**src/rtl/gpu_cmd_master.sv**
```systemverilog
// gpu_cmd_master: host-side initiator that serialises buffered write/read requests onto the GPU command bus.
// Latency: a write occupies the bus for 3*CLK_DIV cycles; a read for (3+2*READ_WAIT)*CLK_DIV, with the response pulse as it enters its last cmd_clk high phase.
// Backpressure: req_ready_out drops while the request FIFO is full (taken from the registered count), and the bus takes one FIFO entry per transaction.
//
// Ports: host request (req_*_in / req_ready_out), read response (rsp_*_out), busy_out,
//        GPU command bus split into drive/enable/input triples for the pad ring
//        (cmd_clk_out, cmd_inout_out, command_out/_oe_out, commandData_out/_oe_out/_in).
// Optional macro GPU_CMD_STATS_EN adds wr_count_out / rd_count_out completed-transaction counters.
module gpu_cmd_master #(
    parameter int CLK_DIV    = 2,
    parameter int READ_WAIT  = 2,
    parameter int FIFO_DEPTH = 4
) (
    input  logic        sys_clk_in,
    input  logic        reset_n_in,
    input  logic        req_valid_in,
    output logic        req_ready_out,
    input  logic        req_read_in,
    input  logic [15:0] req_cmd_in,
    input  logic [15:0] req_data_in,
    output logic        rsp_valid_out,
    output logic [15:0] rsp_cmd_out,
    output logic [15:0] rsp_data_out,
    output logic        busy_out,
    output logic        cmd_clk_out,
    output logic        cmd_inout_out,
    output logic [15:0] command_out,
    output logic        command_oe_out,
    output logic [15:0] commandData_out,
    output logic        commandData_oe_out,
    input  logic [15:0] commandData_in
`ifdef GPU_CMD_STATS_EN
    ,
    output logic [15:0] wr_count_out,
    output logic [15:0] rd_count_out
`endif
);

    localparam int PW = (FIFO_DEPTH > 1) ? $clog2(FIFO_DEPTH) : 1;
    localparam int CW = $clog2(FIFO_DEPTH) + 1;
    localparam int DW = (CLK_DIV > 1) ? $clog2(CLK_DIV) : 1;
    localparam int EW = $clog2(READ_WAIT + 1) + 1;

    typedef struct packed {
        logic        rd;
        logic [15:0] cmd;
        logic [15:0] data;
    } req_t;

    typedef enum logic [2:0] {IDLE, SETUP, CMD_HI, RD_LO, RD_HI, TAIL} state_t;

    // ---------------- request FIFO ----------------
    req_t          mem_q [FIFO_DEPTH];
    logic [PW-1:0] wr_ptr_q, rd_ptr_q;
    logic [CW-1:0] count_q, count_d;
    logic          push, pop;
    req_t          head;
    state_t        state_q;

    assign req_ready_out = (count_q != CW'(FIFO_DEPTH));
    assign push          = req_valid_in && req_ready_out;
    assign pop           = (state_q == IDLE) && (count_q != '0);
    assign head          = mem_q[rd_ptr_q];
    assign busy_out      = (state_q != IDLE) || (count_q != '0);

    always_comb begin
        count_d = count_q;
        if (push && !pop)
            count_d = count_q + CW'(1);
        else if (!push && pop)
            count_d = count_q - CW'(1);
    end

    // Storage needs no reset: an entry is only read after it has been written.
    always_ff @(posedge sys_clk_in) begin
        if (push)
            mem_q[wr_ptr_q] <= '{rd: req_read_in, cmd: req_cmd_in, data: req_data_in};
    end

    always_ff @(posedge sys_clk_in) begin
        if (!reset_n_in) begin
            wr_ptr_q <= '0;
            rd_ptr_q <= '0;
            count_q  <= '0;
        end else begin
            if (push)
                wr_ptr_q <= (wr_ptr_q == PW'(FIFO_DEPTH - 1)) ? '0 : wr_ptr_q + PW'(1);
            if (pop)
                rd_ptr_q <= (rd_ptr_q == PW'(FIFO_DEPTH - 1)) ? '0 : rd_ptr_q + PW'(1);
            count_q <= count_d;
        end
    end

    // ---------------- bus sequencer ----------------
    logic [DW-1:0] div_q;
    logic [EW-1:0] redge_q, redge_nxt;
    req_t          lat_q;
    logic          cmd_clk_q, cmd_inout_q, command_oe_q, cdata_oe_q, rsp_valid_q;
    logic [15:0]   command_q, cdata_q, rsp_cmd_q, rsp_data_q;
    logic          tc;
`ifdef GPU_CMD_STATS_EN
    logic [15:0]   wr_cnt_q, rd_cnt_q;
`endif

    assign tc        = (div_q == DW'(CLK_DIV - 1));
    assign redge_nxt = redge_q + EW'(1);

    always_ff @(posedge sys_clk_in) begin
        if (!reset_n_in) begin
            state_q      <= IDLE;
            div_q        <= '0;
            redge_q      <= '0;
            lat_q        <= '0;
            cmd_clk_q    <= 1'b0;
            cmd_inout_q  <= 1'b0;
            command_oe_q <= 1'b0;
            cdata_oe_q   <= 1'b0;
            command_q    <= '0;
            cdata_q      <= '0;
            rsp_valid_q  <= 1'b0;
            rsp_cmd_q    <= '0;
            rsp_data_q   <= '0;
`ifdef GPU_CMD_STATS_EN
            wr_cnt_q     <= '0;
            rd_cnt_q     <= '0;
`endif
        end else begin
            rsp_valid_q <= 1'b0;
            div_q       <= tc ? '0 : div_q + DW'(1);
            case (state_q)
                IDLE: begin
                    div_q <= '0;
                    if (pop) begin
                        lat_q        <= head;
                        state_q      <= SETUP;
                        command_oe_q <= 1'b1;
                        command_q    <= head.cmd;
                        cmd_inout_q  <= !head.rd;
                        cdata_oe_q   <= !head.rd;
                        cdata_q      <= head.rd ? 16'h0 : head.data;
                    end
                end
                SETUP: if (tc) begin
                    state_q   <= CMD_HI;
                    cmd_clk_q <= 1'b1;
                    redge_q   <= '0;
                end
                CMD_HI: if (tc) begin
                    cmd_clk_q <= 1'b0;
                    if (lat_q.rd) begin
                        state_q <= RD_LO;
                    end else begin
                        state_q <= TAIL;
`ifdef GPU_CMD_STATS_EN
                        wr_cnt_q <= wr_cnt_q + 16'd1;
`endif
                    end
                end
                RD_LO: if (tc) begin
                    state_q   <= RD_HI;
                    cmd_clk_q <= 1'b1;
                    redge_q   <= redge_nxt;
                    // Sample on the same sys_clk edge that raises the final read edge.
                    if (redge_nxt == EW'(READ_WAIT)) begin
                        rsp_valid_q <= 1'b1;
                        rsp_data_q  <= commandData_in;
                        rsp_cmd_q   <= lat_q.cmd;
                    end
                end
                RD_HI: if (tc) begin
                    cmd_clk_q <= 1'b0;
                    if (redge_q == EW'(READ_WAIT)) begin
                        state_q <= TAIL;
`ifdef GPU_CMD_STATS_EN
                        rd_cnt_q <= rd_cnt_q + 16'd1;
`endif
                    end else begin
                        state_q <= RD_LO;
                    end
                end
                TAIL: if (tc) begin
                    // Drive values were held through TAIL for GPU hold time; release now.
                    state_q      <= IDLE;
                    cmd_inout_q  <= 1'b0;
                    command_oe_q <= 1'b0;
                    cdata_oe_q   <= 1'b0;
                    command_q    <= '0;
                    cdata_q      <= '0;
                end
                default: state_q <= IDLE;
            endcase
        end
    end

    assign rsp_valid_out      = rsp_valid_q;
    assign rsp_cmd_out        = rsp_cmd_q;
    assign rsp_data_out       = rsp_data_q;
    assign cmd_clk_out        = cmd_clk_q;
    assign cmd_inout_out      = cmd_inout_q;
    assign command_out        = command_q;
    assign command_oe_out     = command_oe_q;
    assign commandData_out    = cdata_q;
    assign commandData_oe_out = cdata_oe_q;
`ifdef GPU_CMD_STATS_EN
    assign wr_count_out       = wr_cnt_q;
    assign rd_count_out       = rd_cnt_q;
`else
    // Statistics counters are absent in this build.
`endif

endmodule

```
**config.mk**
```make
export PLATFORM = asap7
export DESIGN_NAME = gpu_cmd_master
export DESIGN_NICKNAME = d
export VERILOG_FILES = /design/src/rtl/gpu_cmd_master.sv
export SDC_FILE = /design/constraint.sdc
export NUM_CORES = 1
export LEC_CHECK = 0
export BUFFER_PORTS_ARGS = -buffer_cell BUFx2_ASAP7_75t_R
export CORE_ASPECT_RATIO = 1.25
export CORE_MARGIN = 0.75
export CORE_UTILIZATION = 50
export CORNER = WC
export DETAILED_ROUTE_END_ITERATION = 7
export PLACE_DENSITY = 0.78
export SLEW_MARGIN = 20
export SYNTH_ARGS = -nofsm -noshare
export SYNTH_HDL_FRONTEND = slang
export SYNTH_SLANG_ARGS = --single-unit
```
**constraint.sdc**
```tcl
# times in ps, capacitances in fF
create_clock -name sys_clk_in -period 420 [get_ports sys_clk_in]
set_input_delay 84 -clock sys_clk_in [delete_from_list [all_inputs] [get_ports sys_clk_in]]
set_output_delay 84 -clock sys_clk_in [all_outputs]
set_load 1 [all_outputs]
```
==> run_results.csv, run 1 <==
group,metric,value,unit
status,status,"finished, violations left",
status,violations,"setup timing",
clock_tree,clkTransAtPathRegs,24,ps
sta,period_share,106,%
grt,grt_util_all_layers,9.72,%
logic_synthesis,syn_area,153,sq um
sta,setup_viol,2,
sta,rsz0062_at_grt,"yes",
logic_synthesis,synth_cells,1265,
route,wire_per_inst,1.89,um
logic_synthesis,avgSynthCellArea,0.121,sq um
logic_synthesis,synth_seq_cells,233,
grt,grt_pass1_vias,10000,
power,powerDensity,9630,nW/um^2
clock_tree,cts_sinks,233,
route,first_pass_iters,4,
setup_path,critPathRequiredTime,336,ps
finish,syn2layout_area_growth,12.6,%
sta,fin_skew,13.3,ps
setup_path,cp-startpoint,"count_q[2]",
finish,layout_commonest_cell,"DFFHQNx1",
clock_tree,root_buffer,"BUFx4",
route,drc,0,
clock_tree,cts_tree,"done",
grt,grt_start_max_net_pins,67,
floorplanning,die_h,21.0,um
route,wl_m3,1.45,mm
clock_tree,htree_levels,1,
finish,fillers,1534,
sta,hold_violations,0,
sta,min_period,443,ps
clock_tree,clock_latency,148,ps
logic_synthesis,ys_warn_count,1,
setup_path,worstSetupPathType,"flop to primary output",
sta,setup_ws,-23.1,ps
route,via_per_inst,6.95,
clock_tree,ctsLongestPathBuffers,3,
sta,report.final.slew_viol_count,0,
grt,overflow,0,
finish,final_util,56.7,%
clock_tree,cts_buffers,28,
worst_hold_path,worstHoldStart,"commandData_in[9]",
setup_path,start_kind,"flop",
route,wl_m4,291,um
floorplanning,die-area,361,sq um
finish,multi_input_area,64.4,sq um
placed_design,placed_area,160,sq um
finish,seqCellArea,68.0,sq um
sta,max_freq,2.26,GHz
placed_design,place.gp.congestion,0.536,
finish,nNetsFinal,1445,
grt,grt_pass1_wl,4.73,mm
finish,drive_above_1_share,33.9,%
power,p_leak,2240,nW
setup_path,reg2reg_from,"count_q[0]",
power,vdd_drop_max,3780,uV
setup_path,critPathArrivalTime,359,ps
placed_design,dp_hpwl,1.88,mm
sta,tightest_slew,200,ps
route,wirelength_m2,1.13,mm
floorplanning,std_cell_rows,72,
logic_synthesis,ys_seq_area_share,44.5,%
route,drt-total-wl,2.94,mm
floorplanning,die_x,17.1,um
logic_synthesis,synth_cell_types,29,
route,drtIter0Drc,224,
setup_path,crit_path_max_fanout,2,
finish,final_cell_mix,"DFFHQNx1 (231), INVx1 (228), BUFx2 (205)",
finish,diodes,0,
flow_run,maxCapViolations,0,
route,vias,10800,
worst_hold_path,hold_path_class,"input pin to flop",
finish,design_area,172,sq um
sta,slew_headroom,37.5,%
floorplanning,ioPinCount,123,
floorplanning,start_util,50.4,%
placed_design,port_buffers,122,
route,ant_nets,0,
floorplanning,coreArea,303,sq um
setup_path,worstSetupEndpointType,"primary output",
logic_synthesis,syn_nets,1317,
==> cell type report <==
cell class / instances / share of cell area [%]
clock buffer: 46 / 3.92
clock inverter: 2 / 0.229
inverter: 230 / 5.87
multi-input combinational: 667 / 37.4
sequential: 233 / 39.5
tap: 144 / 2.44
timing repair buffer: 233 / 10.6
==> repair_timing <==
action,in CTS,in global routing
setup buffers,12,0
gates cloned,0,0
gates resized for setup,9,3
setup endpoints to repair,2,21
endpoints found under the hold margin,163,0
pin swaps,3,1
hold buffers,51,0
==> path summary, 6_finish.rpt <==
check	endpoint	slack [ps]	cells past startpoint
max	busy_out	-23	4
min	rsp_data_out[9]	12	3
max reg2reg	command_out[13]	10	6
min reg2reg	commandData_out[9]	77	1
==> critical path, stage by stage, from the launching register on <==
cell and delay, ps:
DFFHQNx1 87, BUFx3 40, AND3x4 38, NAND2x2 18, BUFx3 28
==> kinds of logic (layout without fill, tap and decap cells) <==
kind of cell              after synthesis  after routing  synth area share [%]
xor gates and xnor gates                1              1                 0.105
DFF                                   233            233                  44.5
buffers and inverters                 365            511                  13.6
AOI/OAI and AO/OA                     357            357                  23.9
and+or+nand+nor                       309            309                  18.0
==> layer usage <==
layer | share of wire [%] | track usage (%)
M7 | 0 | 0
M6 | 0 | 0
M5 | 2.2 | 1.95
M4 | 9.9 | 2.21
M3 | 49 | 20.7
M2 | 39 | 22.2
==> synth_stat cells, drive strengths merged <==
| master | number | area [sq um] |
|---|---|---|
| OAI21 | 1 | 0.117 |
| OR2 | 4 | 0.350 |
| XOR2 | 1 | 0.160 |
| AOI21 | 4 | 0.467 |
| DFFHQN | 233 | 67.9 |
| AOI221 | 1 | 0.204 |
| AO32 | 2 | 0.233 |
| OAI22 | 17 | 2.48 |
| NOR2 | 36 | 3.15 |
| OR4 | 3 | 0.306 |
| OA21 | 55 | 5.61 |
| INV | 230 | 10.1 |
| AO21 | 170 | 14.9 |
| AO221 | 1 | 0.146 |
| NAND2 | 82 | 7.17 |
| BUF | 135 | 10.7 |
| NAND3 | 2 | 0.321 |
| AND2 | 23 | 2.01 |
| OA211 | 106 | 12.4 |
| OR3 | 10 | 0.875 |
| AND3 | 144 | 12.7 |
| AND4 | 5 | 0.510 |
==> registers in the layout, indices dropped and copies added (netlist names), named ones only <==
register,count
state_q,3
rsp_valid_out,1
commandData_out,16
command_oe_out,1
lat_q,17
rsp_data_out,16
rsp_cmd_out,16
commandData_oe_out,1
wr_ptr_q,2
mem_q,132
div_q,1
rd_ptr_q,2
redge_q,3
count_q,3
command_out,16
cmd_clk_out,1
==> where the power goes <==
| group | total, W | switching (W) | internal (W) |
|---|---|---|---|
| logic | 0.000494 | 0.000246 | 0.000246 |
| clock network | 0.000413 | 0.000181 | 0.000232 |
| registers | 0.000750 | 0.0000508 | 0.000699 |
==> per-stage QoR <==
step | instances | power (W) | hold slack [ps] | setup slack [ps] | setup TNS (ps)
final | 1555 | 0.00166 | 12.1 | -23.1 | -42.6
after global placement | 1444 | 0.00123 | 77.0 | 33.4 | 0
after global routing | 1555 | 0.00171 | 1.70 | -42.1 | -79.7
after detailed placement | 1444 | 0.00124 | 76.9 | 28.2 | 0
after CTS | 1555 | 0.00166 | 8.14 | -27.5 | -50.4
after floorplan | 1265 | 0.00117 | 74.3 | 25.9 | 0
Note: power is estimated with default switching activity, not from simulation.
==> inputs of run 2 (changes only) <==
--- a/config.mk
+++ b/config.mk
@@ -5,8 +5,8 @@
 export SDC_FILE = /design/constraint.sdc
 export NUM_CORES = 1
 export LEC_CHECK = 0
+export ABC_AREA = 1
 export BUFFER_PORTS_ARGS = -buffer_cell BUFx2_ASAP7_75t_R
-export CORE_ASPECT_RATIO = 1.25
 export CORE_MARGIN = 0.75
 export CORE_UTILIZATION = 50
 export CORNER = WC
==> constraint.sdc (replaced) <==
# times in ps, capacitances in fF
create_clock -name sys_clk_in -period 520 [get_ports sys_clk_in]
set_input_delay 104 -clock sys_clk_in [delete_from_list [all_inputs] [get_ports sys_clk_in]]
set_output_delay 104 -clock sys_clk_in [all_outputs]
set_load 1 [all_outputs]
==> run_results.csv, run 2 <==
group,metric,value,unit
route,wl_m3,1.24,mm
power,p_leak,2160,nW
sta,report.final.slew_viol_count,0,
sta,rsz0062_at_grt,"yes",
logic_synthesis,synth_cell_types,30,
route,wire_per_inst,1.72,um
finish,drive_above_1_share,24.9,%
power,powerDensity,9200,nW/um^2
finish,layout_commonest_cell,"INVx1",
grt,grt_pass1_vias,9436,
setup_path,rrSetupSlack,63,ps
logic_synthesis,synth_cells,1288,
logic_synthesis,synth.most_common_cell,"INVx1",
logic_synthesis,synth_area_leaders,"DFFHQNx1 (43%), OAI21x1 (14%), NAND2x1 (11%), INVx1 (6.9%), AOI21x1 (5.2%)",
clock_tree,root_buffer,"BUFx4",
route,via_per_inst,6.43,
floorplanning,coreArea,313,sq um
sta,max_freq,1.98,GHz
route,first_pass_iters,4,
clock_tree,clock_latency,145,ps
sta,min_period,506,ps
logic_synthesis,synth_seq_cells,233,
clock_tree,cts_buffers,28,
finish,largest_register_ffs,132,
finish,nNetsFinal,1469,
power,p_total,0.00164,W
grt,grt_util_all_layers,8.79,%
logic_synthesis,synth_top_area_cell,"DFFHQNx1",
setup_path,worstSetupPathType,"flop to primary output",
finish,design_area,178,sq um
logic_synthesis,ys_async_sr_fraction,0,%
placed_design,dp_hpwl,1.79,mm
sta,period_share,97.4,%
worst_hold_path,hold_path_class,"input pin to flop",
route,ant_nets,0,
setup_path,start_kind,"flop",
placed_design,placed_area,169,sq um
route,wl_m4,230,um
grt,grt_start_max_net_pins,67,
flow_run,maxCapViolations,0,
finish,final_cell_mix,"INVx1 (249), DFFHQNx1 (230), NAND2x1 (206)",
sta,tightest_slew,212,ps
route,drt-total-wl,2.69,mm
logic_synthesis,synthTopCellsByCount,"INVx1 (252), DFFHQNx1 (233), NAND2x1 (206), OAI21x1 (190), OA21x2 (76)",
setup_path,crit_path_max_fanout,4,
floorplanning,std_cell_rows,65,
clock_tree,cts_sinks,233,
grt,overflow,0,
finish,layout.cells.non_filler,1569,
floorplanning,die-area,375,sq um
route,vias,10100,
status,status,"finished clean",
placed_design,place.gp.congestion,0.541,
clock_tree,ctsLongestPathBuffers,3,
setup_path,critPathArrivalTime,402,ps
logic_synthesis,synth_top_area_share,42.6,%
sta,finalSetupTns,0,ps
setup_path,critPathRequiredTime,416,ps
floorplanning,die_x,19.4,um
finish,reg_top3,"mem_q x132, lat_q x17",
grt,grt_pass1_wl,4.40,mm
sta,hold_violations,0,
logic_synthesis,ys_warn_count,1,
route,wirelength_m2,1.16,mm
floorplanning,start_util,51.0,%
sta,setup_viol,0,
floorplanning,ioPinCount,123,
clock_tree,htree_levels,1,
logic_synthesis,synthFlopType,"DFFHQNx1",
logic_synthesis,ys_seq_area_share,42.6,%
clock_tree,cts_tree,"done",
power,vdd_drop_max,3400,uV
route,drc,0,
placed_design,port_buffers,122,
route,drtIter0Drc,170,
logic_synthesis,syn_area,160,sq um
sta,whs,10.3,ps
finish,syn2layout_area_growth,11.7,%
floorplanning,die_h,19.4,um
sta,fin_skew,11.5,ps
logic_synthesis,syn_nets,1340,
finish,diodes,0,
clock_tree,clkTransAtPathRegs,24,ps
logic_synthesis,avgSynthCellArea,0.124,sq um
placed_design,dp.cells,1490,
setup_path,worstSetupEndpointType,"primary output",
finish,largest_register,"mem_q",
sta,slew_headroom,33.8,%
run 2: changes by cell type after synthesis, sizes merged, moves of 4 or more:
cell and delta:
AND2 +14, AND3 -140, AND4 -4, AO21 -116
AOI21 +67, BUF -58, INV +25, NAND2 +128
NOR2 +11, OA21 +21, OA211 -106, OAI21 +189
OR3 -4
run 2: worst max-delay path: stages, from the launching register on:
cell and delay, ps:
DFFHQNx1 111, NAND2x1 50, INVx1 37, NAND2x1 24, BUFx2 34
run 2: cells by family after synthesis:
group / count (synthesis) / synth area share, %
AOI/OAI and AO/OA: 411 / 28.8
xor gates and xnor gates: 2 / 0.201
buffers and inverters: 332 / 11.0
DFF: 233 / 42.6
and+or+nand+nor: 310 / 17.4
run 2: area by class of cell:
class | instances | area, sq um
Inverter | 255 | 11.3
Tap cell | 130 | 3.79
Clock buffer | 50 | 7.09
Timing Repair Buffer | 175 | 13.8
Sequential cell | 233 | 68.0
Multi-Input combinational cell | 724 | 74.2
Clock inverter | 2 | 0.146
Fill cell | 1565 | 134
run 2: what timing repair did:
item | 4_1_cts | 5_1_grt
pin swaps | 1 | 1
endpoints found under the hold margin | 16 | 0
setup endpoints to repair | 1 | 2
setup buffers | 3 | 6
gates resized for setup | 1 | 0
gates cloned | 1 | 0
hold buffers | 16 | 0
run 2: final timing paths:
| kind | start | endpoint | cells past startpoint |
|---|---|---|---|
| hold reg to reg | rsp_data_out[5] | rsp_data_out[5] | 3 |
| setup / recovery | count_q[1] | req_ready_out | 4 |
| hold / removal | req_data_in[14] | mem_q[1][14] | 3 |
| setup reg to reg | count_q[1] | mem_q[0][26] | 6 |
run 2: metrics by stage:
step                setup slack (ps)  utilization, %
floorplan                        108               -
global placement                87.6            53.9
detailed placement              80.1            53.9
CTS                             5.10            56.7
global route                   -4.97            57.0
finish                          13.7            57.0
run 2: metal layers:
| layer | up-vias | track usage [%] | share of wire (%) |
|---|---|---|---|
| M1 | 4258 | - | - |
| M2 | 5354 | 22.1 | 43 |
| M3 | 381 | 17.2 | 46 |
| M4 | 91 | 1.85 | 8.5 |
| M5 | 0 | 1.73 | 2.4 |
| M6 | 0 | 0 | 0 |
| M7 | - | 0 | 0 |
run 2: power by group:
part | switching [W] | leakage [nW] | internal (W)
Clock | 0.000144 | 129 | 0.000195
Sequential | 0.0000443 | 654 | 0.000627
Combinational | 0.000365 | 1380 | 0.000262
Total | 0.000553 | 2160 | 0.00108
==> inputs of run 3 (changes only) <==
--- a/config.mk
+++ b/config.mk
@@ -11,7 +11,7 @@
 export CORE_UTILIZATION = 50
 export CORNER = WC
 export DETAILED_ROUTE_END_ITERATION = 7
-export PLACE_DENSITY = 0.78
+export PLACE_DENSITY = 0.81
 export SLEW_MARGIN = 20
 export SYNTH_ARGS = -nofsm -noshare
 export SYNTH_HDL_FRONTEND = slang
==> constraint.sdc (replaced) <==
# times in ps, capacitances in fF
create_clock -name sys_clk_in -period 440 [get_ports sys_clk_in]
set_input_delay 88 -clock sys_clk_in [delete_from_list [all_inputs] [get_ports sys_clk_in]]
set_output_delay 88 -clock sys_clk_in [all_outputs]
set_load 1 [all_outputs]
==> run_results.csv, run 3 (same netlist as run 2, synthesis figures left out) <==
group,metric,value,unit
finish,drive_above_1_share,26.8,%
clock_tree,ctsLongestPathBuffers,3,
power,powerDensity,10500,nW/um^2
worst_hold_path,hold_path_class,"input pin to flop",
finish,seqCellArea,68.0,sq um
route,ant_nets,0,
finish,design_area,180,sq um
power,vdd_drop_max,3570,uV
finish,fillers,1630,
finish,reg_top3,"mem_q x132, lat_q x17",
route,drt-total-wl,2.68,mm
floorplanning,start_util,51.0,%
floorplanning,die-area,375,sq um
finish,syn2layout_area_growth,12.8,%
sta,finalSetupTns,0,ps
finish,multi_input_area,74.1,sq um
grt,grt_pass1_wl,4.45,mm
placed_design,port_buffers,122,
floorplanning,std_cell_rows,65,
setup_path,worstSetupPathType,"flop to primary output",
clock_tree,clock_latency,143,ps
route,via_per_inst,6.37,
setup_path,critPathArrivalTime,352,ps
clock_tree,htree_levels,1,
finish,layout_commonest_cell,"INVx1",
placed_design,dp_hpwl,1.87,mm
sta,report.final.slew_viol_count,0,
setup_path,start_kind,"flop",
clock_tree,root_buffer,"BUFx4",
power,p_total,0.00189,W
clock_tree,cts_buffers,28,
finish,diodes,0,
finish,largest_register,"mem_q",
finish,largest_register_ffs,132,
sta,max_freq,2.27,GHz
grt,grt_start_max_net_pins,41,
sta,rsz0062_at_grt,"yes",
sta,min_period,440,ps
sta,slew_headroom,47.8,%
sta,whs,8.85,ps
floorplanning,die_h,19.4,um
placed_design,dp_slack,21.2,ps
sta,setup_ws,0.292,ps
route,vias,10200,
finish,nNetsFinal,1515,
setup_path,worstSetupEndpointType,"primary output",
grt,overflow,0,
flow_run,maxCapViolations,0,
sta,period_share,99.9,%
sta,tightest_slew,167,ps
route,drtIter0Drc,206,
sta,setup_viol,0,
clock_tree,cts_sinks,233,
sta,fin_skew,11.0,ps
placed_design,placed_area,169,sq um
status,status,"finished clean",
route,first_pass_iters,4,
grt,grt_pass1_vias,9678,
grt,grt_util_all_layers,8.85,%
setup_path,crit_path_max_fanout,3,
placed_design,place.gp.congestion,0.559,
finish,final_cell_mix,"INVx1 (248), DFFHQNx1 (231), BUFx2 (211)",
route,drc,0,
setup_path,critPathRequiredTime,352,ps
clock_tree,cts_tree,"done",
floorplanning,ioPinCount,123,
floorplanning,coreArea,313,sq um
power,p_leak,2180,nW
sta,hold_violations,0,
clock_tree,clkTransAtPathRegs,23,ps
route,wire_per_inst,1.67,um
floorplanning,die_x,19.4,um
## run 3: final timing paths
check / slack [ps] / end / cells past startpoint / start
setup / recovery: 0.3 / busy_out / 4 / count_q[0]
setup reg to reg: 12 / mem_q[2][26] / 7 / count_q[0]
hold / removal: 9 / rsp_data_out[14] / 4 / commandData_in[14]
hold reg to reg: 94 / rsp_data_out[1] / 3 / rsp_data_out[1]
## run 3: critical path, cell delays in order, from the launching register on
cell and delay [ps]:
DFFHQNx1 84, NAND2x1 43, NOR2x1 30, NAND2x1 21, BUFx3 29
## run 3: cell type report
| type | count | share of cell area, % |
|---|---|---|
| Sequential cell | 233 | 37.7 |
| Timing Repair Buffer | 222 | 9.40 |
| Tap cell | 130 | 2.10 |
| Clock buffer | 43 | 3.36 |
| Inverter | 255 | 6.27 |
| Multi-Input combinational cell | 723 | 41.1 |
## run 3: report_power, final
group	switching [W]	total (W)	internal, W
Combinational	0.000428	0.000740	0.000310
Sequential	0.0000518	0.000794	0.000741
Clock	0.000159	0.000356	0.000197
## run 3: stage by stage
stage,instances,util [%]
after floorplan,1288,-
after global placement,1499,54.1
after detailed placement,1499,54.1
after CTS,1598,57.4
after global routing,1606,57.6
final,1606,57.6
## run 3: metal layers
metal  routed length (um)  vias to the layer above  share of wire (%)  GRT usage, %
M7                      0                        -                  0             0
M6                      0                        0                  0             0
M5                     75                        0                2.8          1.77
M4                    227                       95                8.5          1.86
M3                   1250                      443                 46          17.6
M2                   1130                     5355                 42          21.9
M1                      -                     4340                  -             -
## run 3: timing repair
action / 4_1_cts / 5_1_grt
setup endpoints to repair: 2 / 11
endpoints found under the hold margin: 136 / 13
cloned: 0 / 0
gates resized for setup: 3 / 2
setup buffers: 9 / 1
pin swaps: 3 / 2
hold buffers: 47 / 7
